### src/rtl/ramb16_s2_march_bist.sv
// March C- self-test controller for one port of an 8192 x 2 block RAM.
// Issues one RAM op per cycle, checks each read one cycle later, and latches the first mismatch.
module ramb16_s2_march_bist #(
   parameter int                ADDR_W    = 13,
   parameter logic [ADDR_W-1:0] LAST_ADDR = 13'h1FFF
) (
   input  logic              CLK,
   input  logic              RST,
   input  logic              START,
   output logic              BUSY,
   output logic              DONE,
   output logic              PASS,
   output logic              FAIL,
   output logic [ADDR_W-1:0] FAIL_ADDR,
   output logic [2:0]        FAIL_ELEM,
   output logic [1:0]        FAIL_EXP,
   output logic [1:0]        FAIL_GOT,
   output logic [ADDR_W-1:0] RAM_ADDR,
   output logic [1:0]        RAM_DI,
   output logic              RAM_EN,
   output logic              RAM_WE,
   output logic              RAM_SSR,
   input  logic [1:0]        RAM_DO
);

   typedef enum logic [1:0] {S_IDLE, S_RUN, S_FLUSH, S_DONE} state_t;

   state_t            state, state_d;
   logic [2:0]        elem_q, elem_d;
   logic              phase_q, phase_d;
   logic              rd_pend;
   logic [1:0]        exp_q;
   logic [ADDR_W-1:0] pend_addr;
   logic [2:0]        pend_elem;

   logic              mism, last_in_elem, two_op;
   logic              busy_d, done_d, pass_d, fail_d, en_d, we_d;
   logic [ADDR_W-1:0] addr_d, fail_addr_d;
   logic [2:0]        fail_elem_d;
   logic [1:0]        di_d, fail_exp_d, fail_got_d;

   // E3 and E4 walk the array downwards; everything else walks up.
   function automatic logic is_down(input logic [2:0] e);
      return (e == 3'd3) || (e == 3'd4);
   endfunction

   assign RAM_SSR = 1'b0;

   always_comb begin
      state_d     = state;
      elem_d      = elem_q;
      phase_d     = phase_q;
      addr_d      = RAM_ADDR;
      di_d        = RAM_DI;
      en_d        = RAM_EN;
      we_d        = RAM_WE;
      pass_d      = PASS;
      fail_d      = FAIL;
      fail_addr_d = FAIL_ADDR;
      fail_elem_d = FAIL_ELEM;
      fail_exp_d  = FAIL_EXP;
      fail_got_d  = FAIL_GOT;

      mism         = rd_pend && (RAM_DO != exp_q) && ((state == S_RUN) || (state == S_FLUSH));
      last_in_elem = is_down(elem_q) ? (RAM_ADDR == '0) : (RAM_ADDR == LAST_ADDR);
      two_op       = (elem_q != 3'd0) && (elem_q != 3'd5);

      case (state)
         S_IDLE, S_DONE: begin
            if (START) begin
               state_d     = S_RUN;
               elem_d      = 3'd0;
               phase_d     = 1'b0;
               addr_d      = '0;
               di_d        = 2'b00;
               en_d        = 1'b1;
               we_d        = 1'b1;
               pass_d      = 1'b0;
               fail_d      = 1'b0;
               fail_addr_d = '0;
               fail_elem_d = 3'd0;
               fail_exp_d  = 2'b00;
               fail_got_d  = 2'b00;
            end
         end
         S_RUN: begin
            if ((elem_q == 3'd5) && last_in_elem) begin
               state_d = S_FLUSH;
               en_d    = 1'b0;
               we_d    = 1'b0;
               di_d    = 2'b00;
               addr_d  = '0;
            end else begin
               if (two_op && !phase_q) begin
                  phase_d = 1'b1;
               end else if (last_in_elem) begin
                  elem_d  = elem_q + 3'd1;
                  phase_d = 1'b0;
                  addr_d  = is_down(elem_d) ? LAST_ADDR : '0;
               end else begin
                  phase_d = 1'b0;
                  addr_d  = is_down(elem_q) ? RAM_ADDR - ADDR_W'(1) : RAM_ADDR + ADDR_W'(1);
               end
               // Odd elements write the "1" background, even ones write "0".
               en_d = 1'b1;
               we_d = (elem_d == 3'd0) || phase_d;
               di_d = we_d ? {2{elem_d[0]}} : 2'b00;
            end
         end
         S_FLUSH: begin
            state_d = S_DONE;
            pass_d  = 1'b1;
            fail_d  = 1'b0;
         end
         default: state_d = S_IDLE;
      endcase

      if (mism) begin
         state_d     = S_DONE;
         en_d        = 1'b0;
         we_d        = 1'b0;
         di_d        = 2'b00;
         addr_d      = '0;
         pass_d      = 1'b0;
         fail_d      = 1'b1;
         fail_addr_d = pend_addr;
         fail_elem_d = pend_elem;
         fail_exp_d  = exp_q;
         fail_got_d  = RAM_DO;
      end

      busy_d = (state_d == S_RUN) || (state_d == S_FLUSH);
      done_d = (state_d == S_DONE);
   end

   always_ff @(posedge CLK) begin
      if (RST) state <= S_IDLE;
      else     state <= state_d;
   end

   always_ff @(posedge CLK) begin
      if (RST) begin
         elem_q    <= 3'd0;
         phase_q   <= 1'b0;
         rd_pend   <= 1'b0;
         exp_q     <= 2'b00;
         pend_addr <= '0;
         pend_elem <= 3'd0;
         BUSY      <= 1'b0;
         DONE      <= 1'b0;
         PASS      <= 1'b0;
         FAIL      <= 1'b0;
         FAIL_ADDR <= '0;
         FAIL_ELEM <= 3'd0;
         FAIL_EXP  <= 2'b00;
         FAIL_GOT  <= 2'b00;
         RAM_ADDR  <= '0;
         RAM_DI    <= 2'b00;
         RAM_EN    <= 1'b0;
         RAM_WE    <= 1'b0;
      end else begin
         elem_q    <= elem_d;
         phase_q   <= phase_d;
         // Reads expect the complement of what their own element writes.
         rd_pend   <= (state == S_RUN) && RAM_EN && !RAM_WE;
         exp_q     <= elem_q[0] ? 2'b00 : 2'b11;
         pend_addr <= RAM_ADDR;
         pend_elem <= elem_q;
         BUSY      <= busy_d;
         DONE      <= done_d;
         PASS      <= pass_d;
         FAIL      <= fail_d;
         FAIL_ADDR <= fail_addr_d;
         FAIL_ELEM <= fail_elem_d;
         FAIL_EXP  <= fail_exp_d;
         FAIL_GOT  <= fail_got_d;
         RAM_ADDR  <= addr_d;
         RAM_DI    <= di_d;
         RAM_EN    <= en_d;
         RAM_WE    <= we_d;
      end
   end

endmodule

### config.mk
export PLATFORM = asap7
export DESIGN_NAME = ramb16_s2_march_bist
export DESIGN_NICKNAME = d
export VERILOG_FILES = /design/src/rtl/ramb16_s2_march_bist.sv
export SDC_FILE = /design/constraint.sdc
export NUM_CORES = 1
export LEC_CHECK = 0
export ABC_AREA = 1
export BUFFER_PORTS_ARGS = -buffer_cell BUFx2_ASAP7_75t_R
export CAP_MARGIN = 20
export CORE_MARGIN = 1.5
export CORE_UTILIZATION = 50
export CORNER = TC
export CTS_CLUSTER_SIZE = 16
export DETAILED_ROUTE_END_ITERATION = 8
export GPL_TIMING_DRIVEN = 0
export MAX_ROUTING_LAYER = M5
export PLACE_DENSITY = 0.74
export SYNTH_ARGS = -nofsm -noshare
export SYNTH_HDL_FRONTEND = slang
export SYNTH_SLANG_ARGS = --single-unit
### constraint.sdc
# times in ps, capacitances in fF
create_clock -name CLK -period 340 [get_ports CLK]
set_input_delay 51 -clock CLK [delete_from_list [all_inputs] [get_ports CLK]]
set_output_delay 51 -clock CLK [all_outputs]
set_load 2 [all_outputs]
==> key figures, run 1 <==
Global routing
  – Global-route wire length before repair: between 1500 and 2000 µm
  – Largest net degree at the start of global routing: 11
  – GRT Total Usage: 9.43%
  – Vias in the first global route: around 3800
  – Grt ovf: 0

CTS
  – CTS buffer count: 9
  – TritonCTS clock tree: built
  – Worst-path clk slew: 21 ps
  – CTS H-tree depth: 3
  – Longest Clk Path Bufs: 2
  – Clock Sinks: 63
  – Clock root cell: BUFx4
  – Worst-skew pair later-pin latency: 61 ps

Worst setup path
  – Crit-path cells: BUFx6f -> AOI21x1 -> BUFx6f -> INVx8 -> NAND2x2 -> BUFx6f -> FAx1 -> INVx1 -> AOI21x1 -> NAND2x1 -> OAI21x1 -> XOR2x2 -> NAND2x1 -> AO21x1 -> AOI21x1
  – Crit path required time: 386 ps
  – Critical path depth: 15
  – CP max stage cell: DFFHQNx1
  – Arrival time at the worst endpoint: 395 ps
  – Slowest Stage Delay on Critical Path: 55 ps
  – Critical path's top delay family: buffers and inverters
  – Worst Path Max Fanout: 3
  – Startpoint Class: register
  – Crit end category: register
  – CP Buf/Inv Count: 5
  – Setup CP Type: register to register
  – R2R cell count: 15

Power
  – Peak VDD IR: 5.39 mV
  – Leakage: 72.3 nW
  – Power share of the clock group: 36.1%
  – Pwr dens: 6060 mW/mm²
  – Seq pwr share: 54.1%
  – Pint: 0.000311 W
  – Sw Share: around 25%
  – Logic pwr share: around a tenth
  – P_sw: 0.000103 W

STA
  – Fin crit share: 103%
  – Setup-failing EPs final: 3
  – Hold Fails Final Rpt: 0
  – Final setup margin: -9.20 ps
  – FMAX: approximately 2.9 GHz
  – Max Slew Vio Count: 0
  – Actual slew at the worst max-slew pin: 77.4 ps
  – RSZ-0062 raised after global routing: yes
  – Period minus WS final: around 350 ps
  – Slew HR: 75.8%
  – Clk_skew: 4.08 ps

Yosys
  – Synth warn: 1
  – Synth Register Bits: 63
  – Mean post-synth cell area: approximately 0.12 µm²
  – Post-Synthesis Cells: around 480
  – Syn Std Cell Area: 58.1 µm²
  – Number of distinct library cells after synthesis: 31
  – Synth Net Count: 489
  – Seq/Total Area, Yosys: 31.6%

Detailed routing
  – Total number of vias: 4164
  – Routed length per instance: 1.76 µm
  – # DRC: 0
  – Vias per cell: approximately 6.5
  – DR iter-0 viols: 79
  – Total Routed Length: around 1100 µm
  – First drt pass iteration count: 4
  – DRT antenna net count: 0

Placement
  – Placed cells: 605
  – RD Place Congestion: 0.567
  – Post-DP HPWL: ~890 µm
  – Post-place setup slack: -66.1 ps
  – IO Port Bufs: between 40 and 50

Finish
  – Most common cell after layout, fill and taps aside: INVx1
  – Share of cells above drive strength 1: 31.0%
  – Non-Filler Instances: 645
  – Diode count: 0
  – Area Growth Syn to Fin: 17.7%
  – Layout Nets: around 570
  – Commonest non-fill, non-tap cells in the layout: INVx1 (69), DFFHQNx1 (63), BUFx2 (60)

Job
  – # Max-Cap Violations: 0

Die
  – Die area: 190 µm²
  – Core Area: 113 µm²
  – # IOs: 47
  – Die height: ~14 µm
  – Starting Density: between 50% and 60%
  – Die X: 13.8 µm
  – FP Rows: 39

Hold path
  – HP Class: input port to register
  – Hold Crit Depth: 2

Outcome
  – Failing checks: negative setup slack
  – Outcome: finished with violations
## synthesized netlist by cell type
master | count | share of area (%)
INVx4 | 1 | 0.15
FAx1 | 1 | 0.35
OAI21x1 | 37 | 7.4
NAND3x1 | 23 | 6.4
AO32x1 | 20 | 4.0
INVx3 | 1 | 0.13
NOR3x1 | 2 | 0.55
INVx6 | 1 | 0.20
NOR2x1 | 46 | 6.9
OA21x2 | 5 | 0.88
XOR2x2 | 12 | 3.3
BUFx4f | 2 | 0.40
DFFHQNx1 | 63 | 32
OR3x1 | 4 | 0.60
AOI21x1 | 33 | 6.6
AND3x1 | 10 | 1.5
AND2x2 | 11 | 1.7
AND4x1 | 5 | 0.88
BUFx6f | 6 | 1.5
TIELOx1 | 1 | 0.075
BUFx3 | 6 | 0.90
NAND2x2 | 5 | 1.3
INVx1 | 74 | 5.6
AND2x4 | 2 | 0.50
NAND2x1 | 56 | 8.4
INVx2 | 7 | 0.70
NOR2x2 | 1 | 0.25
AND3x4 | 2 | 0.70
OA211x2 | 1 | 0.20
BUFx2 | 19 | 2.4
AO21x1 | 26 | 3.9
## power groups by stage
| stage | logic, W | clock network (W) | registers [W] |
|---|---|---|---|
| after floorplan | 0.0000308 | 0 | 0.000233 |
| after global placement | 0.0000369 | 0 | 0.000233 |
| after detailed placement | 0.0000374 | 0 | 0.000233 |
| after CTS | 0.0000396 | 0.000151 | 0.000224 |
| after global routing | 0.0000425 | 0.000159 | 0.000224 |
| final | 0.0000404 | 0.000149 | 0.000224 |
## through the flow
step / area (µm²) / hold WS, ps / setup TNS, ps / utilization, % / power, W
after floorplan: 58.1 / 56.2 / -105 / - / 0.000264
final: 68.4 / 13.0 / -22.2 / 60.4 / 0.000414
after CTS: 67.2 / 11.5 / -26.3 / 59.4 / 0.000415
after global placement: 63.6 / 58.9 / -510 / 56.2 / 0.000270
after global routing: 68.4 / 9.44 / -81.0 / 60.4 / 0.000425
after detailed placement: 63.6 / 60.1 / -475 / 56.2 / 0.000270
## flip-flops by register name, indices dropped and copies added (netlist names)
| register | flops |
|---|---|
| FAIL | 1 |
| FAIL_ELEM | 3 |
| RAM_DI | 1 |
| RAM_WE | 1 |
| FAIL_ADDR | 13 |
| phase_q | 1 |
| rd_pend | 1 |
| state | 2 |
| FAIL_EXP | 1 |
| BUSY | 1 |
| PASS | 1 |
| FAIL_GOT | 2 |
| RAM_ADDR | 13 |
| pend_addr | 13 |
| DONE | 1 |
| elem_q | 3 |
| exp_q | 1 |
| RAM_EN | 1 |
| pend_elem | 3 |
## cell families (layout without fill, tap and decap cells)
kind of cell	Yosys count	count (layout)	synth area share, %
other cells	1	1	0.0753
compound gates	122	122	23.1
xor+xnor	12	12	3.31
simple gates	167	167	29.6
flops	63	63	31.6
buf+inv	117	201	11.9
fa+ha+maj	1	1	0.351
## cell type report
cell class,count,area (µm²)
Multi-Input combinational cell,302,33.1
Clock inverter,2,0.146
Inverter,84,4.02
Clock buffer,14,1.46
Tap cell,78,2.27
Sequential cell,63,18.4
Timing Repair Buffer,68,5.48
Buffer,33,3.51
Tie cell,1,0.0437
Fill cell,622,44.8
## repair_timing
item / CTS / global route
resized for setup: 16 / 9
hold buffers: 0 / 0
setup buffers: 16 / 8
endpoints found under the setup margin: 18 / 16
pin swaps: 10 / 14
## path summary, 6_finish.rpt
kind / slack, ps / startpoint / to
max: -9 / elem_q[0] / RAM_ADDR[6]
min: 13 / RAM_DO[0] / FAIL_GOT[0]
max reg2reg: -9 / elem_q[0] / RAM_ADDR[6]
min reg2reg: 57 / pend_addr[11] / FAIL_ADDR[11]
## metal layers
layer	routed length (µm)	vias to the layer above	GRT usage, %
M2	474	2224	17.6
M1	-	1702	-
M5	30	0	2.11
M4	86	28	1.52
M3	547	210	14.0
M6	0	0	-
M7	0	-	-
No activity file was read; power rests on OpenSTA's default activity.
==> run 2: changes to the inputs <==
--- a/config.mk
+++ b/config.mk
@@ -15,7 +15,7 @@
 export DETAILED_ROUTE_END_ITERATION = 8
 export GPL_TIMING_DRIVEN = 0
 export MAX_ROUTING_LAYER = M5
-export PLACE_DENSITY = 0.74
+export PLACE_DENSITY = 0.71
 export SYNTH_ARGS = -nofsm -noshare
 export SYNTH_HDL_FRONTEND = slang
 export SYNTH_SLANG_ARGS = --single-unit
==> constraint.sdc (replaced) <==
# times in ps, capacitances in fF
create_clock -name CLK -period 370 [get_ports CLK]
set_input_delay 55.5 -clock CLK [delete_from_list [all_inputs] [get_ports CLK]]
set_output_delay 55.5 -clock CLK [all_outputs]
set_load 2 [all_outputs]
==> key figures, run 2 (synthesis gave the netlist of run 1 again) <==
Outcome
  – Outcome: finished clean

Worst setup path
  – Crit end category: register
  – Crit path required time: roughly 420 ps
  – Slowest Stage Delay on Critical Path: between 50 and 60 ps
  – Crit-path cells: BUFx6f -> AOI21x1 -> BUFx6f -> INVx8 -> NAND2x2 -> BUFx6f -> FAx1 -> INVx1 -> AOI21x1 -> NAND2x1 -> OAI21x1 -> XOR2x2 -> NAND2x1 -> AO21x1 -> AOI21x1
  – Worst r2r src: elem_q[0]
  – Worst Path Max Fanout: 6
  – Setup CP Type: register to register
  – R2R cell count: 15
  – Startpoint Class: register
  – CP max stage cell: DFFHQNx1
  – Arrival time at the worst endpoint: 407 ps
  – CP startpoint: elem_q[0]

Detailed routing
  – Routed length per instance: 1.78 µm
  – First drt pass iteration count: 3
  – Total number of vias: around 4100
  – Vias per cell: 6.36
  – # DRC: 0
  – DR iter-0 viols: 98
  – Total Routed Length: 1140 µm
  – DRT antenna net count: 0

Finish
  – Fill cell count: just over 600
  – Post-route cell area: 67.7 µm²
  – Area Growth Syn to Fin: 16.6%
  – Final Core Density: 59.9%
  – Share of cells above drive strength 1: 28.6%
  – Diode count: 0
  – Layout Nets: 564
  – Most common cell after layout, fill and taps aside: INVx1
  – Commonest non-fill, non-tap cells in the layout: INVx1 (74), DFFHQNx1 (63), BUFx2 (63)
  – Top flop regs: FAIL_ADDR: 13 flops, RAM_ADDR: 13 flops, pend_addr: 13 flops

Placement
  – Placed cell areas: 63.6 µm²
  – IO Port Bufs: 44
  – RD Place Congestion: a little under 0.6
  – Post-place setup slack: -34.7 ps
  – Post-DP HPWL: 883 µm

STA
  – Clk_skew: around 4.8 ps
  – Final setup margin: 10.7 ps
  – FMAX: 2.78 GHz
  – Setup-failing EPs final: 0
  – Max Slew Vio Count: 0
  – Hold Fails Final Rpt: 0
  – Slew HR: 77.9%
  – RSZ-0062 raised after global routing: yes
  – Period minus WS final: 359 ps
  – Fin crit share: 97.1%
  – Actual slew at the worst max-slew pin: a little over 70 ps

CTS
  – Hold-fix buffers, CTS: 0
  – CTS buffer count: 9
  – Clock Sinks: 63
  – CTS H-tree depth: 3
  – Clock root cell: BUFx4
  – Worst-skew pair later-pin latency: 63 ps
  – TritonCTS clock tree: built
  – Longest Clk Path Bufs: 2
  – Worst-path clk slew: just over 20 ps

Die
  – # IOs: 47
  – Starting Density: 51.3%
  – FP Rows: 39
  – Die X: 13.8 µm
  – Die area: between 150 and 200 µm²
  – Core Area: ~110 µm²
  – Die height: between 10 and 15 µm

Hold path
  – HP Class: input port to register
  – Hold Crit Depth: 2
  – Hold path start: RAM_DO[1]

Global routing
  – Grt ovf: 0
  – GRT Total Usage: under 10%
  – Global-route wire length before repair: 1820 µm
  – Vias in the first global route: between 3000 and 4000
  – Largest net degree at the start of global routing: 11

Power
  – Peak VDD IR: around 3.6 mV
  – Pwr dens: 6290 mW/mm²
  – Leakage: 70.5 nW

Job
  – # Max-Cap Violations: 0
## run 2: worst paths after layout
check,end,slack (ps)
max,RAM_ADDR[6],11
min,FAIL_GOT[1],16
max reg2reg,RAM_ADDR[6],11
min reg2reg,FAIL_ADDR[1],58
## run 2: layer usage
metal  routed length, µm  share of wire [%]  GRT usage, %  up-vias
M5                    30                2.6          2.09        0
M4                    83                7.3          1.72       29
M6                     0                  0             -        0
M1                     -                  -             -     1694
M7                     0                  0             -        -
M3                   551                 48          14.6      185
M2                   475                 42          16.9     2164
## run 2: what timing repair did
| item | in CTS | in global routing |
|---|---|---|
| resized for setup | 1 | 5 |
| setup buffers | 10 | 10 |
| setup endpoints to repair | 5 | 13 |
| pin swaps | 1 | 8 |
## run 2: through the flow
step	setup TNS [ps]	hold slack (ps)	power [W]	std cells
2_1_floorplan	-7.76	56.2	0.000242	483
3_5_place_dp	-101	60.1	0.000249	605
6_report	0	16.1	0.000426	640
5_1_grt	-3.48	12.3	0.000436	640
3_3_place_gp	-99.1	59.9	0.000248	605
4_1_cts	0	14.9	0.000428	630
## run 2: final cells by class
class	count	area, µm²	share of cell area, %
Timing Repair Buffer	64	5.10	7.53
Tap cell	78	2.27	3.36
Buffer	33	3.09	4.56
Clock buffer	15	2.16	3.19
Tie cell	1	0.0437	0.0646
Inverter	84	3.97	5.85
Sequential cell	63	18.4	27.1
Multi-Input combinational cell	302	32.7	48.3
## run 2: critical path, delay by kind of cell (launching register included)
family | cells | cell delay (ps)
AO/OA/AOI/OAI | 5 | 86
XOR/XNOR | 1 | 38
adder cells (fa/ha/maj) | 1 | 21
buffers and inverters | 5 | 98
flip-flops | 1 | 55
AND/OR/NAND/NOR | 3 | 43
## run 2: power breakdown
group          internal, W  switching, W  leakage (nW)
Combinational    0.0000135     0.0000229          53.7
Sequential        0.000204    0.00000193          13.8
Clock             0.000112     0.0000721          2.92
==> run 3: changes to the inputs <==
--- a/config.mk
+++ b/config.mk
@@ -8,14 +8,16 @@
 export ABC_AREA = 1
 export BUFFER_PORTS_ARGS = -buffer_cell BUFx2_ASAP7_75t_R
 export CAP_MARGIN = 20
+export CORE_ASPECT_RATIO = 0.75
 export CORE_MARGIN = 1.5
-export CORE_UTILIZATION = 50
+export CORE_UTILIZATION = 60
 export CORNER = TC
 export CTS_CLUSTER_SIZE = 16
 export DETAILED_ROUTE_END_ITERATION = 8
 export GPL_TIMING_DRIVEN = 0
 export MAX_ROUTING_LAYER = M5
-export PLACE_DENSITY = 0.71
+export PLACE_DENSITY = 0.83
+export SETUP_SLACK_MARGIN = 20.0
 export SYNTH_ARGS = -nofsm -noshare
 export SYNTH_HDL_FRONTEND = slang
 export SYNTH_SLANG_ARGS = --single-unit
==> key figures, run 3 (synthesis gave the netlist of run 1 again) <==
Power
  – Pwr dens: 6260 mW/mm²
  – Overall power: 0.000426 W
  – Peak VDD IR: 2.60 mV
  – Leakage: between 70 and 80 nW

Detailed routing
  – DR iter-0 viols: between 60 and 70
  – Routed length per instance: between 1.5 and 2 µm
  – Vias per cell: 6.93
  – Total number of vias: 4373
  – Total Routed Length: 1220 µm
  – First drt pass iteration count: 4
  – DRT antenna net count: 0
  – # DRC: 0

Hold path
  – HP Class: input port to register

Worst setup path
  – CP Buf/Inv Count: 5
  – Reg2Reg Setup Slack: 15 ps
  – Worst r2r src: elem_q[0]
  – Most used cell, CP: AOI21x1
  – Worst Path Max Fanout: 10
  – R2R cell count: 15
  – Crit-path cells: BUFx6f -> AOI21x1 -> BUFx6f -> BUFx3 -> BUFx6f -> OAI21x1 -> NAND2x1 -> NAND2x1 -> NOR2x1 -> AOI21x1 -> INVx1 -> OAI21x1 -> AOI21x1 -> OAI21x1 -> AOI21x1
  – CP startpoint: elem_q[0]
  – Arrival time at the worst endpoint: 409 ps
  – Critical path's top delay family: buffers and inverters
  – Setup CP Type: register to register
  – R2R Path End: RAM_ADDR[12]
  – Slowest Stage Delay on Critical Path: 56 ps
  – Startpoint Class: register
  – Critical path depth: 15
  – Crit end category: register
  – CP max stage cell: DFFHQNx1
  – Crit path required time: 424 ps
  – Worst setup path endpoint: RAM_ADDR[12]

STA
  – Fin crit share: 96.0%
  – Hold Fails Final Rpt: 0
  – Slew HR: 76.0%
  – Setup-failing EPs final: 0
  – Final setup margin: 15.0 ps
  – Actual slew at the worst max-slew pin: 76.9 ps
  – Period minus WS final: 355 ps
  – Clk_skew: around 3.6 ps
  – RSZ-0062 raised after global routing: yes
  – Max Slew Vio Count: 0
  – FMAX: 2.82 GHz

Finish
  – Layout Nets: 570
  – Area of the multi-input gates: 32.8 µm²
  – Fill cell count: 479
  – Final Core Density: 71.7%
  – Diode count: 0
  – Share of cells above drive strength 1: slightly above 30%
  – Non-Filler Instances: 631
  – Top flop regs: FAIL_ADDR: 13 flops, RAM_ADDR: 13 flops, pend_addr: 13 flops
  – Commonest non-fill, non-tap cells in the layout: INVx1 (69), DFFHQNx1 (63), BUFx2 (62)
  – Reg area: 18.4 µm²
  – Most common cell after layout, fill and taps aside: INVx1
  – Post-route cell area: 68.1 µm²
  – Area Growth Syn to Fin: 17.2%

CTS
  – CTS H-tree depth: 3
  – Clock root cell: BUFx4
  – Worst-skew pair later-pin latency: 61 ps
  – Clock Sinks: 63
  – Longest Clk Path Bufs: 2
  – TritonCTS clock tree: built
  – Worst-path clk slew: 22 ps
  – CTS buffer count: 9

Placement
  – IO Port Bufs: 44
  – Post-DP HPWL: 946 µm
  – RD Place Congestion: 0.679
  – Placed cell areas: 63.1 µm²
  – Placed cells: 589
  – Post-place setup slack: -41.5 ps

Global routing
  – Grt ovf: 0
  – GRT Total Usage: a little under an eighth
  – Largest net degree at the start of global routing: 12
  – Vias in the first global route: 4029
  – Global-route wire length before repair: 1960 µm

Die
  – Die height: 11.5 µm
  – Starting Density: 61.2%
  – Die area: 165 µm²
  – Core Area: approximately 95 µm²
  – FP Rows: 31
  – Die X: 14.4 µm
  – # IOs: 47

Outcome
  – Outcome: finished clean

Job
  – # Max-Cap Violations: 0
==> run 3: how the worst min path moves through the flow <==
stage	start	end	slack (ps)	cells after the start
after global placement	pend_elem[1]	FAIL_ELEM[1]	60	2
after global routing	RAM_DO[0]	FAIL_GOT[0]	12	2
after floorplan	RAM_ADDR[12]	pend_addr[12]	56	1
final	RAM_DO[0]	FAIL_GOT[0]	16	2
after CTS	RAM_DO[0]	FAIL_GOT[0]	14	2
after detailed placement	RAM_ADDR[12]	pend_addr[12]	60	1
==> run 3: metrics by stage <==
step	hold slack, ps	TNS [ps]
after CTS	14.4	0
after global placement	59.7	-99.6
after floorplan	56.2	-7.76
after detailed placement	59.7	-121
final	15.7	0
after global routing	12.4	0
==> run 3: final cells by class <==
cell class                 instances  area share [%]
tie                                1          0.0642
buffer                            33            4.69
inverter                          84            5.93
tap                               62            2.66
clock buffer                      14            3.00
multi-input combinational        302            48.2
timing repair buffer              70            8.18
clock inverter                     2           0.257
sequential                        63            27.0
==> run 3: timing repair <==
item | CTS | global route
pin swaps | 6 | 8
resized for setup | 7 | 9
setup endpoints to repair | 18 | 18
gates cloned | 0 | 0
setup buffers | 19 | 7
hold buffers | 0 | 0
==> run 3: routing by layer <==
metal | up-vias | wire length, µm | track usage, %
M7 | - | 0 | -
M6 | 0 | 0 | -
M5 | 0 | 34 | 1.88
M4 | 44 | 126 | 2.59
M3 | 285 | 570 | 17.0
M2 | 2337 | 493 | 22.4
M1 | 1707 | - | -
==> run 3: where the power goes <==
group | leakage [nW] | internal (W) | total [W] | switching [W]
logic | 55.6 | 0.0000130 | 0.0000362 | 0.0000231
clock network | 2.98 | 0.000110 | 0.000185 | 0.0000750
registers | 13.8 | 0.000204 | 0.000206 | 0.00000196
